### config.mk
export PLATFORM = ihp-sg13g2
export DESIGN_NAME = nano_dbus_bridge
export DESIGN_NICKNAME = d
export VERILOG_FILES = /design/src/rtl/nano_dbus_bridge.sv
export SDC_FILE = /design/constraint.sdc
export NUM_CORES = 1
export LEC_CHECK = 0
export ABC_AREA = 1
export ABC_CLOCK_PERIOD_IN_PS = 1400
export BUFFER_PORTS_ARGS = -buffer_cell sg13g2_buf_2
export CORE_MARGIN = 17
export CORE_UTILIZATION = 49
export DETAILED_ROUTE_END_ITERATION = 8
export PLACE_DENSITY = 0.79
export SKIP_CTS_REPAIR_TIMING = 1
export SYNTH_ARGS = -nofsm -noshare
export SYNTH_HDL_FRONTEND = slang
export SYNTH_SLANG_ARGS = --single-unit
### constraint.sdc
create_clock -name clk_i -period 1.4 [get_ports clk_i]
set_input_delay 0.21 -clock clk_i [delete_from_list [all_inputs] [get_ports clk_i]]
set_output_delay 0.21 -clock clk_i [all_outputs]
set_load 0.005 [all_outputs]
### src/rtl/nano_dbus_bridge.sv
// nano_dbus_bridge: data-side bridge between the nano_rv32i core data port
// and the valid/ready + response-valid system data bus. Stores are lane
// aligned on the way out; loads are lane extracted and sign/zero extended on
// the way back. The core sees a single-cycle ready pulse per request.
module nano_dbus_bridge #(
    parameter int unsigned TIMEOUT_CYCLES = 255,
    parameter int unsigned ADDR_W         = 32
) (
    input  logic              clk_i,
    input  logic              rst_n_i,
    input  logic [ADDR_W-1:0] c_addr_i,
    input  logic [31:0]       c_wdata_i,
    input  logic [3:0]        c_rd_i,
    input  logic [3:0]        c_we_i,
    input  logic              c_unsigned_i,
    output logic [31:0]       c_rdata_o,
    output logic              c_ready_o,
    output logic              c_err_o,
    output logic              m_valid_o,
    input  logic              m_ready_i,
    output logic [ADDR_W-1:0] m_addr_o,
    output logic [3:0]        m_we_o,
    output logic [31:0]       m_wdata_o,
    input  logic              m_rvalid_i,
    input  logic [31:0]       m_rdata_i
);

    localparam int unsigned CNT_W = (TIMEOUT_CYCLES > 0) ? $clog2(TIMEOUT_CYCLES + 1) : 1;
    localparam logic [CNT_W-1:0] CNT_MAX = {CNT_W{1'b1}};

    typedef enum logic [1:0] {
        S_IDLE = 2'd0,
        S_REQ  = 2'd1,
        S_WAIT = 2'd2,
        S_DONE = 2'd3
    } state_t;

    state_t            state_q, state_d;
    logic [ADDR_W-1:0] addr_q, addr_d;
    logic [3:0]        strobe_q, strobe_d;
    logic [3:0]        we_q, we_d;
    logic [31:0]       wdata_q, wdata_d;
    logic              is_write_q, is_write_d;
    logic              unsigned_q, unsigned_d;
    logic [1:0]        offset_q, offset_d;
    logic [31:0]       rdata_q, rdata_d;
    logic              err_q, err_d;
    logic [CNT_W-1:0]  cnt_q, cnt_d;

    logic [3:0]  strobe;
    logic        req;
    logic        strobe_legal;
    logic        both_dirs;
    logic [1:0]  offset;
    logic [31:0] wdata_aligned;
    logic [CNT_W-1:0] cnt_inc;
    logic        timeout_hit;

    // The two low address bits are implied by the strobes, so the bus never needs them.
    logic unused_addr_lsbs;
    assign unused_addr_lsbs = ^c_addr_i[1:0];

    // Pick the addressed byte/half/word out of the raw bus word and extend it.
    function automatic logic [31:0] extract_load(input logic [31:0] word,
                                                 input logic [3:0]  strb,
                                                 input logic [1:0]  off,
                                                 input logic        uns);
        logic [31:0] sh;
        sh = word >> {off, 3'b000};
        case (strb)
            4'b0001, 4'b0010, 4'b0100, 4'b1000:
                extract_load = {{24{~uns & sh[7]}}, sh[7:0]};
            4'b0011, 4'b1100:
                extract_load = {{16{~uns & sh[15]}}, sh[15:0]};
            default:
                extract_load = sh;
        endcase
    endfunction

    // Decode the core request: legality, lane offset and aligned store data.
    always_comb begin
        strobe       = c_rd_i | c_we_i;
        req          = |strobe;
        both_dirs    = (|c_rd_i) & (|c_we_i);
        strobe_legal = 1'b0;
        case (strobe)
            4'b0001, 4'b0010, 4'b0100, 4'b1000,
            4'b0011, 4'b1100, 4'b1111: strobe_legal = 1'b1;
            default:                   strobe_legal = 1'b0;
        endcase
        if (strobe[0]) begin
            offset = 2'd0;
        end else if (strobe[1]) begin
            offset = 2'd1;
        end else if (strobe[2]) begin
            offset = 2'd2;
        end else begin
            offset = 2'd3;
        end
        wdata_aligned = c_wdata_i << {offset, 3'b000};
    end

    // Saturating timeout counter increment and expiry test.
    always_comb begin
        cnt_inc     = (cnt_q == CNT_MAX) ? cnt_q : cnt_q + CNT_W'(1);
        timeout_hit = (TIMEOUT_CYCLES != 0) &&
                      ((32'(cnt_q) + 32'd1) >= TIMEOUT_CYCLES);
    end

    // Next-state logic: request capture, bus handshake, response and timeout.
    always_comb begin
        state_d    = state_q;
        addr_d     = addr_q;
        strobe_d   = strobe_q;
        we_d       = we_q;
        wdata_d    = wdata_q;
        is_write_d = is_write_q;
        unsigned_d = unsigned_q;
        offset_d   = offset_q;
        rdata_d    = rdata_q;
        err_d      = err_q;
        cnt_d      = cnt_q;

        case (state_q)
            S_IDLE: begin
                cnt_d = '0;
                if (req) begin
                    rdata_d = '0;
                    if (!strobe_legal || both_dirs) begin
                        state_d = S_DONE;
                        err_d   = 1'b1;
                    end else begin
                        state_d    = S_REQ;
                        err_d      = 1'b0;
                        addr_d     = {c_addr_i[ADDR_W-1:2], 2'b00};
                        strobe_d   = strobe;
                        we_d       = c_we_i;
                        is_write_d = |c_we_i;
                        unsigned_d = c_unsigned_i;
                        offset_d   = offset;
                        wdata_d    = (|c_we_i) ? wdata_aligned : '0;
                    end
                end
            end
            S_REQ: begin
                cnt_d = cnt_inc;
                if (m_ready_i) begin
                    state_d = S_WAIT;
                end else if (timeout_hit) begin
                    state_d = S_DONE;
                    err_d   = 1'b1;
                    rdata_d = '0;
                end
            end
            S_WAIT: begin
                cnt_d = cnt_inc;
                if (m_rvalid_i) begin
                    state_d = S_DONE;
                    err_d   = 1'b0;
                    rdata_d = is_write_q ? 32'd0
                                         : extract_load(m_rdata_i, strobe_q, offset_q, unsigned_q);
                end else if (timeout_hit) begin
                    state_d = S_DONE;
                    err_d   = 1'b1;
                    rdata_d = '0;
                end
            end
            S_DONE: begin
                cnt_d   = '0;
                state_d = S_IDLE;
            end
            default: begin
                state_d = S_IDLE;
            end
        endcase
    end

    // State and capture registers; reset abandons any transaction in flight.
    always_ff @(posedge clk_i or negedge rst_n_i) begin
        if (!rst_n_i) begin
            state_q    <= S_IDLE;
            addr_q     <= '0;
            strobe_q   <= '0;
            we_q       <= '0;
            wdata_q    <= '0;
            is_write_q <= 1'b0;
            unsigned_q <= 1'b0;
            offset_q   <= '0;
            rdata_q    <= '0;
            err_q      <= 1'b0;
            cnt_q      <= '0;
        end else begin
            state_q    <= state_d;
            addr_q     <= addr_d;
            strobe_q   <= strobe_d;
            we_q       <= we_d;
            wdata_q    <= wdata_d;
            is_write_q <= is_write_d;
            unsigned_q <= unsigned_d;
            offset_q   <= offset_d;
            rdata_q    <= rdata_d;
            err_q      <= err_d;
            cnt_q      <= cnt_d;
        end
    end

    // Outputs are decoded from state so they are zero outside their phase.
    always_comb begin
        m_valid_o = 1'b0;
        m_addr_o  = '0;
        m_we_o    = '0;
        m_wdata_o = '0;
        c_ready_o = 1'b0;
        c_err_o   = 1'b0;
        c_rdata_o = '0;
        case (state_q)
            S_REQ: begin
                m_valid_o = 1'b1;
                m_addr_o  = addr_q;
                m_we_o    = we_q;
                m_wdata_o = wdata_q;
            end
            S_DONE: begin
                c_ready_o = 1'b1;
                c_err_o   = err_q;
                c_rdata_o = rdata_q;
            end
            default: begin
            end
        endcase
    end

endmodule

==> results of run 1 <==
-- flip-flops by register name, summed over array words and instances (netlist names), 2 cells and up --
| name | cells |
|---|---|
| addr_q | 30 |
| cnt_q | 8 |
| offset_q | 2 |
| rdata_q | 32 |
| state_q | 2 |
| strobe_q | 4 |
| wdata_q | 32 |
| we_q | 4 |
-- routing by layer --
metal | vias up | routed length (um) | track usage, %
Metal5 | - | 35 | 0
Metal2 | 2953 | 15840 | 26.74
Metal4 | 4 | 1186 | 0.2164
Metal1 | 3494 | - | -
Metal3 | 170 | 12280 | 15.96
-- power groups by stage --
| stage | sequential [W] | clock [W] | combinational, W |
|---|---|---|---|
| floorplan | 0.00664 | 0 | 0.00288 |
| global placement | 0.00678 | 0 | 0.00408 |
| detailed placement | 0.00682 | 0 | 0.00417 |
| CTS | 0.00680 | 0.00476 | 0.00422 |
| global route | 0.00689 | 0.00495 | 0.00500 |
| finish | 0.00680 | 0.00473 | 0.00456 |
-- cells in the final DEF, fill, tap and decap left out --
master	n
buf_16	16
a22oi_1	1
nand3_1	14
buf_8	44
dfrbpq_2	2
nand4_1	9
a21o_1	8
nand2b_1	29
xor2_1	1
o21ai_1	102
inv_1	76
mux2_1	31
nor2_2	11
and3_1	7
xnor2_1	4
a21oi_2	1
a21oi_1	54
a221oi_1	1
buf_4	10
nor3_1	3
buf_1	81
dfrbpq_1	115
nor2b_2	10
nand2_2	68
nor2b_1	75
tielo	2
or3_1	1
nand3b_1	7
nor2_1	33
inv_2	1
nand2_1	133
buf_2	240
-- how the worst max path moves through the flow --
stage	to	slack, ps	cells past startpoint
after global routing	m_wdata_o[9]	-40	7
after floorplan	rdata_q[5]	130	12
after CTS	m_wdata_o[0]	-270	7
after detailed placement	wdata_q[17]	-130	13
after global placement	rdata_q[12]	2	12
final	m_addr_o[30]	50	7
-- worst reg2reg max path, stage delays in order, from the launching register on --
cell and delay, ps:
dfrbpq_2 200, nand2_2 70, nor2_2 110, nand3_1 170, buf_1 120, nand3_1 60, nand2_2 60, nand2_2 50
nand2_2 50, nand2_2 40, buf_8 90, buf_2 120, nand2_2 60, nand2_2 30
-- through the flow --
step	worst slack (ps)	total power (W)	instance area [um^2]
3_5_place_dp	-130.5	0.01098	14800
6_report	46.07	0.01608	16610
2_1_floorplan	134.0	0.009522	12310
5_1_grt	-38.62	0.01685	16610
3_3_place_gp	1.858	0.01086	14790
4_1_cts	-272.5	0.01578	16360
-- cells by family after synthesis --
group,Yosys count,share of synthesized area [%]
buffers and inverters,124,6.992
other,1,0.05901
XOR/XNOR,5,0.5901
multiplexers,31,4.573
flip-flops,117,46.60
AO/OA/AOI/OAI,167,12.66
AND/OR/NAND/NOR,400,28.53
-- area by class of cell --
type / count / area [um^2] / share of cell area [%]
Tie cell: 2 / 14.52 / 0.08736
Inverter: 66 / 361.1 / 2.173
Clock buffer: 49 / 1504 / 9.053
Multi-Input combinational cell: 603 / 5770 / 34.73
Clock inverter: 11 / 59.88 / 0.3604
Timing Repair Buffer: 342 / 3170 / 19.08
Sequential cell: 117 / 5735 / 34.52
==> metrics, run 1 <==
worst r2r src cnt_q[2]; dpl cells 1121; Core Util, Final 67.88%; initial antenna violation count 0; critical path peak fanout 8; hpwl dp 23060 um; Comb pwr share 28.3%; YS warnings 1; vias per std cell 5.564; PortBufs 207; H-tree levels 5; die extent in y 192.4 um; cells along the critical path inv_1 > nor2_2 > inv_2 > buf_4 > buf_4 > nor2b_1 > buf_2; Core Rows 41; Crit path required time 1190 ps; outcome finished, violations left; drt first pass iters 5; Total GRT Usage 10.44%; P_sw 0.004139 W; Hold WC Path Type in2reg; Synth area leaders dfrbpq_1 47%, nand2_1 7.8%, o21ai_1 7.5%; CTS tree built; Vias 6621; Layout area overhead 35.08%; Initial Util 50.26%; Flop pwr share 42.3%; Cells after Synth 845; # Taps 0; clock power share 29.4%; max-fanout violation count 1; synthesized area 12300 um^2; post-synth top area cell dfrbpq_1; relative slew slack 88.30%; register bit total from synthesis 117; Die X-Extent 192.4 um; Die ar. 37030 um^2; Power Density 968.1 nW/um^2; number of max-cap violations 0; Seq/Total Area, Yosys 46.60%; slowest CP cell dfrbpq_2; fin crit share 96.71%; core box area 24470 um^2; Syn Area/Cell 14.56 um^2; reg2reg setup slack 80 ps; vias in the first global route 6745; post-route ant nets 0; Post-Layout Cell Count 1190; WL per Instance 24.65 um; first-pass GRT wire length 44370 um; CTS root buffer buf_8; min-delay src c_unsigned_i; drt first-iter violations 368; Ports 212; R2R Path End rdata_q[24]; R2R depth 13; Final nets 1290; hold depth 3; cts bufs inserted 49; most instantiated cells after synthesis 133 x nand2_1, 117 x dfrbpq_1, 102 x o21ai_1, 85 x nor2b_1, 68 x nand2_2; gpl congestion 0.5870; Peak VDD IR 0.02814 V; Hold Vio Cnt, Final 0; violated checks max-fanout violations; fin. max-slew vios 0; clock latency on the worst-skew pair 360 ps; proportion of layout cells with a drive suffix above 1 33.87%; DRT Wirelength 29340 um; CP endpoint kind output port; Leak Pwr 629.8 nW; Synth top area share 46.60%; Setup TNS 0 ps; clk slew on worst S/H paths 20 ps; Worst Max-Slew Pin Slew 293.3 ps; Top FF cell, synth dfrbpq_1; most used cell, CP buf_4; Diodes inserted 0; hold endpoint unsigned_q; Worst Setup SP state_q[0]; fillers 1178; Startpoint Class flop; WHS 18.95 ps; sw frac 25.73%; largest net degree at the start of global routing 17; post-synth cell types 28; most numerous cell in the Yosys netlist nand2_1; unrepaired setup endpoints after global routing true; worst path bufs/invs 5; delay-heaviest family, CP buffers and inverters; clock buffer depth 3; Worst Path Arrival 1140 ps; Clock Skew 7.455 ps; endpoints failing setup 0; total grt overflow 0; Critical Path Max Stage Delay 200 ps; Int Pwr 0.01194 W; min Tclk post-route 1354 ps; # DRC 0; CTS sink cnt 117; Crit Path Category reg2out; Max Freq 738.6 MHz
Power figures use the tool's default switching activity.
==> inputs of run 2 (changes only) <==
--- a/config.mk
+++ b/config.mk
@@ -12,6 +12,7 @@
 export CORE_UTILIZATION = 49
 export DETAILED_ROUTE_END_ITERATION = 8
 export PLACE_DENSITY = 0.79
+export REMOVE_ABC_BUFFERS = 1
 export SKIP_CTS_REPAIR_TIMING = 1
 export SYNTH_ARGS = -nofsm -noshare
 export SYNTH_HDL_FRONTEND = slang
==> metrics, run 2 (synthesis gave the netlist of run 1 again) <==
clk slew on worst S/H paths 20 ps (about the same); Metal3 Usage GRT 17.45% (+1.5 points); vias in the first global route 6850 (+1.6%); Power Density 970.3 nW/um^2 (+0.23%); PortBufs 207 (unchanged); # DRC 0 (unchanged); critical path peak fanout 7 (-1); unrepaired setup endpoints after global routing true; min Tclk post-route 1332 ps (-21.63 ps); R2R depth 13 (unchanged); CTS root buffer buf_8; Power Total 0.01635 W (+1.7%); CTS tree built; Multi-input gate area 5802 um^2 (+0.57%); Leak Pwr 621.3 nW (-1.3%); clock latency on the worst-skew pair 360 ps (about the same); outcome finished, violations left; Crit path required time 1190 ps (about the same); drt first-iter violations 330 (-10%); pre-CTS WS -176.3 ps (-45.78 ps); Clock Skew 9.039 ps (+1.584 ps); hpwl dp 22800 um (-1.1%); Die X-Extent 192.4 um (unchanged); worst r2r src cnt_q[2]; Initial Util 50.26% (unchanged); reg2reg setup slack 80 ps (about the same); Core Util, Final 68.85% (+0.96 points); # Taps 0 (unchanged); fin crit share 95.16% (-1.5 points); GR Util Metal4 0.2164% (unchanged); global route hottest layer Metal2; register area 5735 um^2 (unchanged); Core Rows 41 (unchanged); Hold WC Path Type in2reg; Worst Path Arrival 1120 ps (-20 ps); CP endpoint kind output port; vias per std cell 5.539 (-0.44%); Startpoint Class flop; CTS sink cnt 117 (unchanged); Total GRT Usage 10.49% (+0.050 points); WHS 21.42 ps (+2.464 ps); drt first pass iters 5 (unchanged); first-pass GRT wire length 44990 um (+1.4%); initial antenna violation count 0 (unchanged); Die ar. 37030 um^2 (unchanged); endpoints failing setup 0 (unchanged); clock buffer depth 3 (unchanged); cts bufs inserted 49 (unchanged); largest net degree at the start of global routing 17 (unchanged); most frequent cells in the layout 229 x buf_2, 132 x nand2_1, 115 x dfrbpq_1; fin. max-slew vios 0 (unchanged); fillers 1153 (-2.1%); number of max-cap violations 0 (unchanged); core box area 24470 um^2 (unchanged); relative slew slack 90.18% (+1.9 points); end of the critical path m_wdata_o[19]; Worst Max-Slew Pin Slew 246.3 ps (-47.00 ps); commonest non-fill, non-tap cell in the layout buf_2; Diodes inserted 0 (unchanged); Layout area overhead 37.00%; WL per Instance 24.99 um (+1.4%); total grt overflow 0 (unchanged); Vias 6625 (+0.060%); biggest regs rdata_q x32, wdata_q x32, addr_q x30; H-tree levels 5 (unchanged); Peak VDD IR 0.01452 V (-48%); Crit Path Category reg2out; Max Freq 750.6 MHz (+1.6%); Final nets 1296 (+0.47%); Worst Setup SP state_q[0]; R2R Path End rdata_q[26]; Metal2 Usage GRT 25.07% (-1.7 points); proportion of layout cells with a drive suffix above 1 34.70% (+0.83 points); die extent in y 192.4 um (unchanged); post-route ant nets 0 (unchanged); violated checks max-fanout violations; min-delay src c_unsigned_i; Hold Vio Cnt, Final 0 (unchanged); setup slack after layout 67.70 ps (+21.63 ps); Ports 212 (unchanged); Setup TNS 0 ps (unchanged); max-fanout violation count 1 (unchanged); DRT Wirelength 29880 um (+1.9%); gpl congestion 0.5801 (-1.2%)
-- run 2: cell types whose count changed in the layout (fill, tap and decap cells not counted), moves of 2 or more --
cell | previous run | this run
buf_2 | 240 | 229
nor2b_1 | 75 | 64
nor2b_2 | 10 | 21
buf_4 | 10 | 16
buf_8 | 44 | 49
buf_1 | 81 | 85
nor2_1 | 33 | 36
nor2_2 | 11 | 8
inv_1 | 76 | 74
-- run 2: stage by stage --
stage | cells | cell area [um^2]
5_1_grt | 1196 | 16850
6_report | 1196 | 16850
3_3_place_gp | 1128 | 14910
3_5_place_dp | 1129 | 14910
4_1_cts | 1189 | 16480
2_1_floorplan | 788 | 11810
-- run 2: layout make-up --
type / count / share of cell area, %
clock buffers: 49 / 8.926
clock inverters: 11 / 0.3553
inverters: 66 / 2.186
multi-input cells: 603 / 34.44
flip-flops and latches: 117 / 34.04
tie cells: 2 / 0.08614
repair buffers: 348 / 19.97
-- run 2: worst min-delay path by stage --
stage	endpoint	slack, ps	depth (start not counted)
CTS	unsigned_q	5	3
global route	addr_q[28]	2	2
finish	unsigned_q	20	3
detailed placement	rdata_q[1]	280	2
global placement	rdata_q[3]	280	2
floorplan	rdata_q[0]	260	2
-- run 2: worst max-delay path: stages (launching register included) --
cell and delay, ps:
dfrbpq_2 210, inv_2 40, nor2_2 90, inv_4 70
buf_8 90, buf_2 100, nor2_2 70, buf_2 90
-- run 2: where the power goes --
group / switching (W) / internal [W] / total, W
combinational: 0.00240 / 0.00236 / 0.00476
clock: 0.00137 / 0.00340 / 0.00478
sequential: 0.000493 / 0.00633 / 0.00682
total: 0.00426 / 0.0121 / 0.0163
-- run 2: per-layer routing --
metal / wire, um / up-vias
Metal5: 12 / -
Metal4: 904 / 3
Metal3: 13450 / 147
Metal2: 15520 / 2966
Metal1: - / 3509
==> inputs of run 3 (changes only) <==
--- a/config.mk
+++ b/config.mk
@@ -8,10 +8,12 @@
 export ABC_AREA = 1
 export ABC_CLOCK_PERIOD_IN_PS = 1400
 export BUFFER_PORTS_ARGS = -buffer_cell sg13g2_buf_2
+export CELL_PAD_IN_SITES_DETAIL_PLACEMENT = 1
+export CELL_PAD_IN_SITES_GLOBAL_PLACEMENT = 1
 export CORE_MARGIN = 17
-export CORE_UTILIZATION = 49
+export CORE_UTILIZATION = 37
 export DETAILED_ROUTE_END_ITERATION = 8
-export PLACE_DENSITY = 0.79
+export PLACE_DENSITY_LB_ADDON = 0.1
 export REMOVE_ABC_BUFFERS = 1
 export SKIP_CTS_REPAIR_TIMING = 1
 export SYNTH_ARGS = -nofsm -noshare
==> metrics, run 3 (synthesis gave the netlist of run 1 again) <==
outcome finished, violations left; violated checks max-fanout violations, negative setup slack; Power Density 967.0 nW/um^2 (-0.34%); DRT Wirelength 31650 um (+5.9%); H-tree levels 5 (unchanged); commonest non-fill, non-tap cell in the layout buf_2; WL per Instance 26.27 um (+5.1%); core box area 32320 um^2 (+32%); Startpoint Class flop; Crit path required time 1190 ps (about the same); gpl congestion 0.5729 (-1.2%); Core Rows 47 (+15%); Hold Vio Cnt, Final 0 (unchanged); most used cell, CP inv_4; CTS tree built; fin. max-slew vios 0 (unchanged); CTS sink cnt 117 (unchanged); Leak Pwr 954.9 nW (+54%); clock buffer depth 3 (unchanged); Crit Path Category reg2out; number of max-cap violations 0 (unchanged); die extent in y 216.3 um (+12%); Diodes inserted 0 (unchanged); vias in the first global route 7162 (+4.6%); proportion of layout cells with a drive suffix above 1 35.93% (+1.2 points); endpoints failing setup 1 (+1); fillers 2239 (+94%); most frequent cells in the layout 223 x buf_2, 133 x nand2_1, 115 x dfrbpq_1; Vias 6515 (-1.7%); largest net degree at the start of global routing 17 (unchanged); Clock Skew 8.411 ps (-0.6284 ps); reg2reg setup slack 160 ps (+80 ps); clk slew on worst S/H paths 20 ps (about the same); Initial Util 38.06% (-12 points); critical path peak fanout 8 (+1); cells along the critical path inv_4 > nor2_2 > inv_4 > buf_16 > buf_8 > nor2b_1 > buf_2; Worst Max-Slew Pin Slew 293.0 ps (+46.71 ps); cts bufs inserted 49 (unchanged); # DRC 0 (unchanged); Max Freq 712.0 MHz (-5.1%); worst r2r src offset_q[0]; R2R Path End rdata_q[21]; R2R depth 10 (-3); Hold WC Path Type in2reg; slowest CP cell dfrbpq_2; relative slew slack 88.31% (-1.9 points); Total GRT Usage 8.833% (-1.7 points); setup slack after layout -4.577 ps (-72.28 ps); hold endpoint addr_q[15]; hold depth 2 (-1); Die ar. 46800 um^2 (+26%); # Taps 0 (unchanged); min Tclk post-route 1405 ps (+72.28 ps); min-delay src c_addr_i[15]; Power Total 0.01681 W (+2.8%); Worst Path Arrival 1190 ps (+70 ps); Final nets 1305 (+0.69%); CP endpoint kind output port; hpwl dp 24810 um (+8.8%); total grt overflow 0 (unchanged); vias per std cell 5.407 (-2.4%); Die X-Extent 216.3 um (+12%); Setup TNS -4.577 ps (-4.577 ps); Core Util, Final 53.77% (-15 points); Layout area overhead 41.29%; first-pass GRT wire length 48350 um (+7.5%); PortBufs 207 (unchanged); initial antenna violation count 0 (unchanged); CTS root buffer buf_8; fin crit share 100.3% (+5.2 points); Post-Layout Cell Count 1205 (+0.75%); post-route ant nets 0 (unchanged); max-fanout violation count 1 (unchanged); clock latency on the worst-skew pair 370 ps (about the same); drt first-iter violations 213 (-35%); unrepaired setup endpoints after global routing true; Ports 212 (unchanged); biggest regs rdata_q x32, wdata_q x32, addr_q x30; dpl cells 1132 (+0.27%); drt first pass iters 4 (-1); Peak VDD IR 0.01033 V (-29%); Critical Path Max Stage Delay 220 ps (about the same)
## run 3: cell count changes in the layout (fill, tap and decap cells not counted), moves of 7 or more
cell	previous run	this run
buf_8	49	56
buf_4	16	6
nor2b_1	64	53
nor2_2	8	17
buf_1	85	92
nor2b_2	21	32
nor2_1	36	27
buf_16	17	26
## run 3: worst max-delay path by stage
stage | start | endpoint | slack, ps | cells past startpoint
2_1_floorplan | c_we_i[1] | wdata_q[0] | -2710 | 8
3_3_place_gp | c_we_i[0] | wdata_q[20] | -40 | 11
3_5_place_dp | c_we_i[0] | wdata_q[29] | -90 | 11
4_1_cts | state_q[0] | m_addr_o[16] | -340 | 7
5_1_grt | state_q[0] | m_addr_o[13] | -120 | 7
6_report | state_q[0] | m_addr_o[13] | -5 | 7
## run 3: per-stage QoR
| step | setup slack, ps | hold slack (ps) | instance area [um^2] |
|---|---|---|---|
| 2_1_floorplan | -2707 | 263.5 | 11810 |
| 4_1_cts | -343.0 | 6.497 | 16660 |
| 3_5_place_dp | -93.39 | 276.7 | 15090 |
| 6_report | -4.577 | 31.23 | 17380 |
| 5_1_grt | -116.2 | -7.335 | 17380 |
| 3_3_place_gp | -39.43 | 274.5 | 15090 |
## run 3: cell type report
| cell class | instances | area (um^2) | area share [%] |
|---|---|---|---|
| inverter | 66 | 370.1 | 2.130 |
| clock inverter | 11 | 59.88 | 0.3445 |
| multi-input combinational | 603 | 5871 | 33.79 |
| sequential | 117 | 5735 | 33.00 |
| tie | 2 | 14.52 | 0.08352 |
| clock buffer | 49 | 1504 | 8.655 |
| timing repair buffer | 357 | 3823 | 22.00 |
## run 3: power breakdown
group          switching [W]  total (W)  internal (W)
logic                0.00248    0.00518       0.00270
registers           0.000504    0.00683       0.00633
clock network        0.00138    0.00479       0.00340
## run 3: metal layers
layer   share of wire, %  wire length (um)  global-route usage, %  vias to the layer above
Metal4              0.81               257                      0                        0
Metal3                45             14180                  14.51                       42
Metal1                 -                 -                      -                     3526
Metal2                54             17210                  21.58                     2947
Metal5                 0                 0                      0                        -
## run 3: worst max-delay path, delay by kind of cell (launching register included)
family,cells,cell delay (ps)
and+or+nand+nor,2,180
buffers and inverters,5,430
DFF,1,220
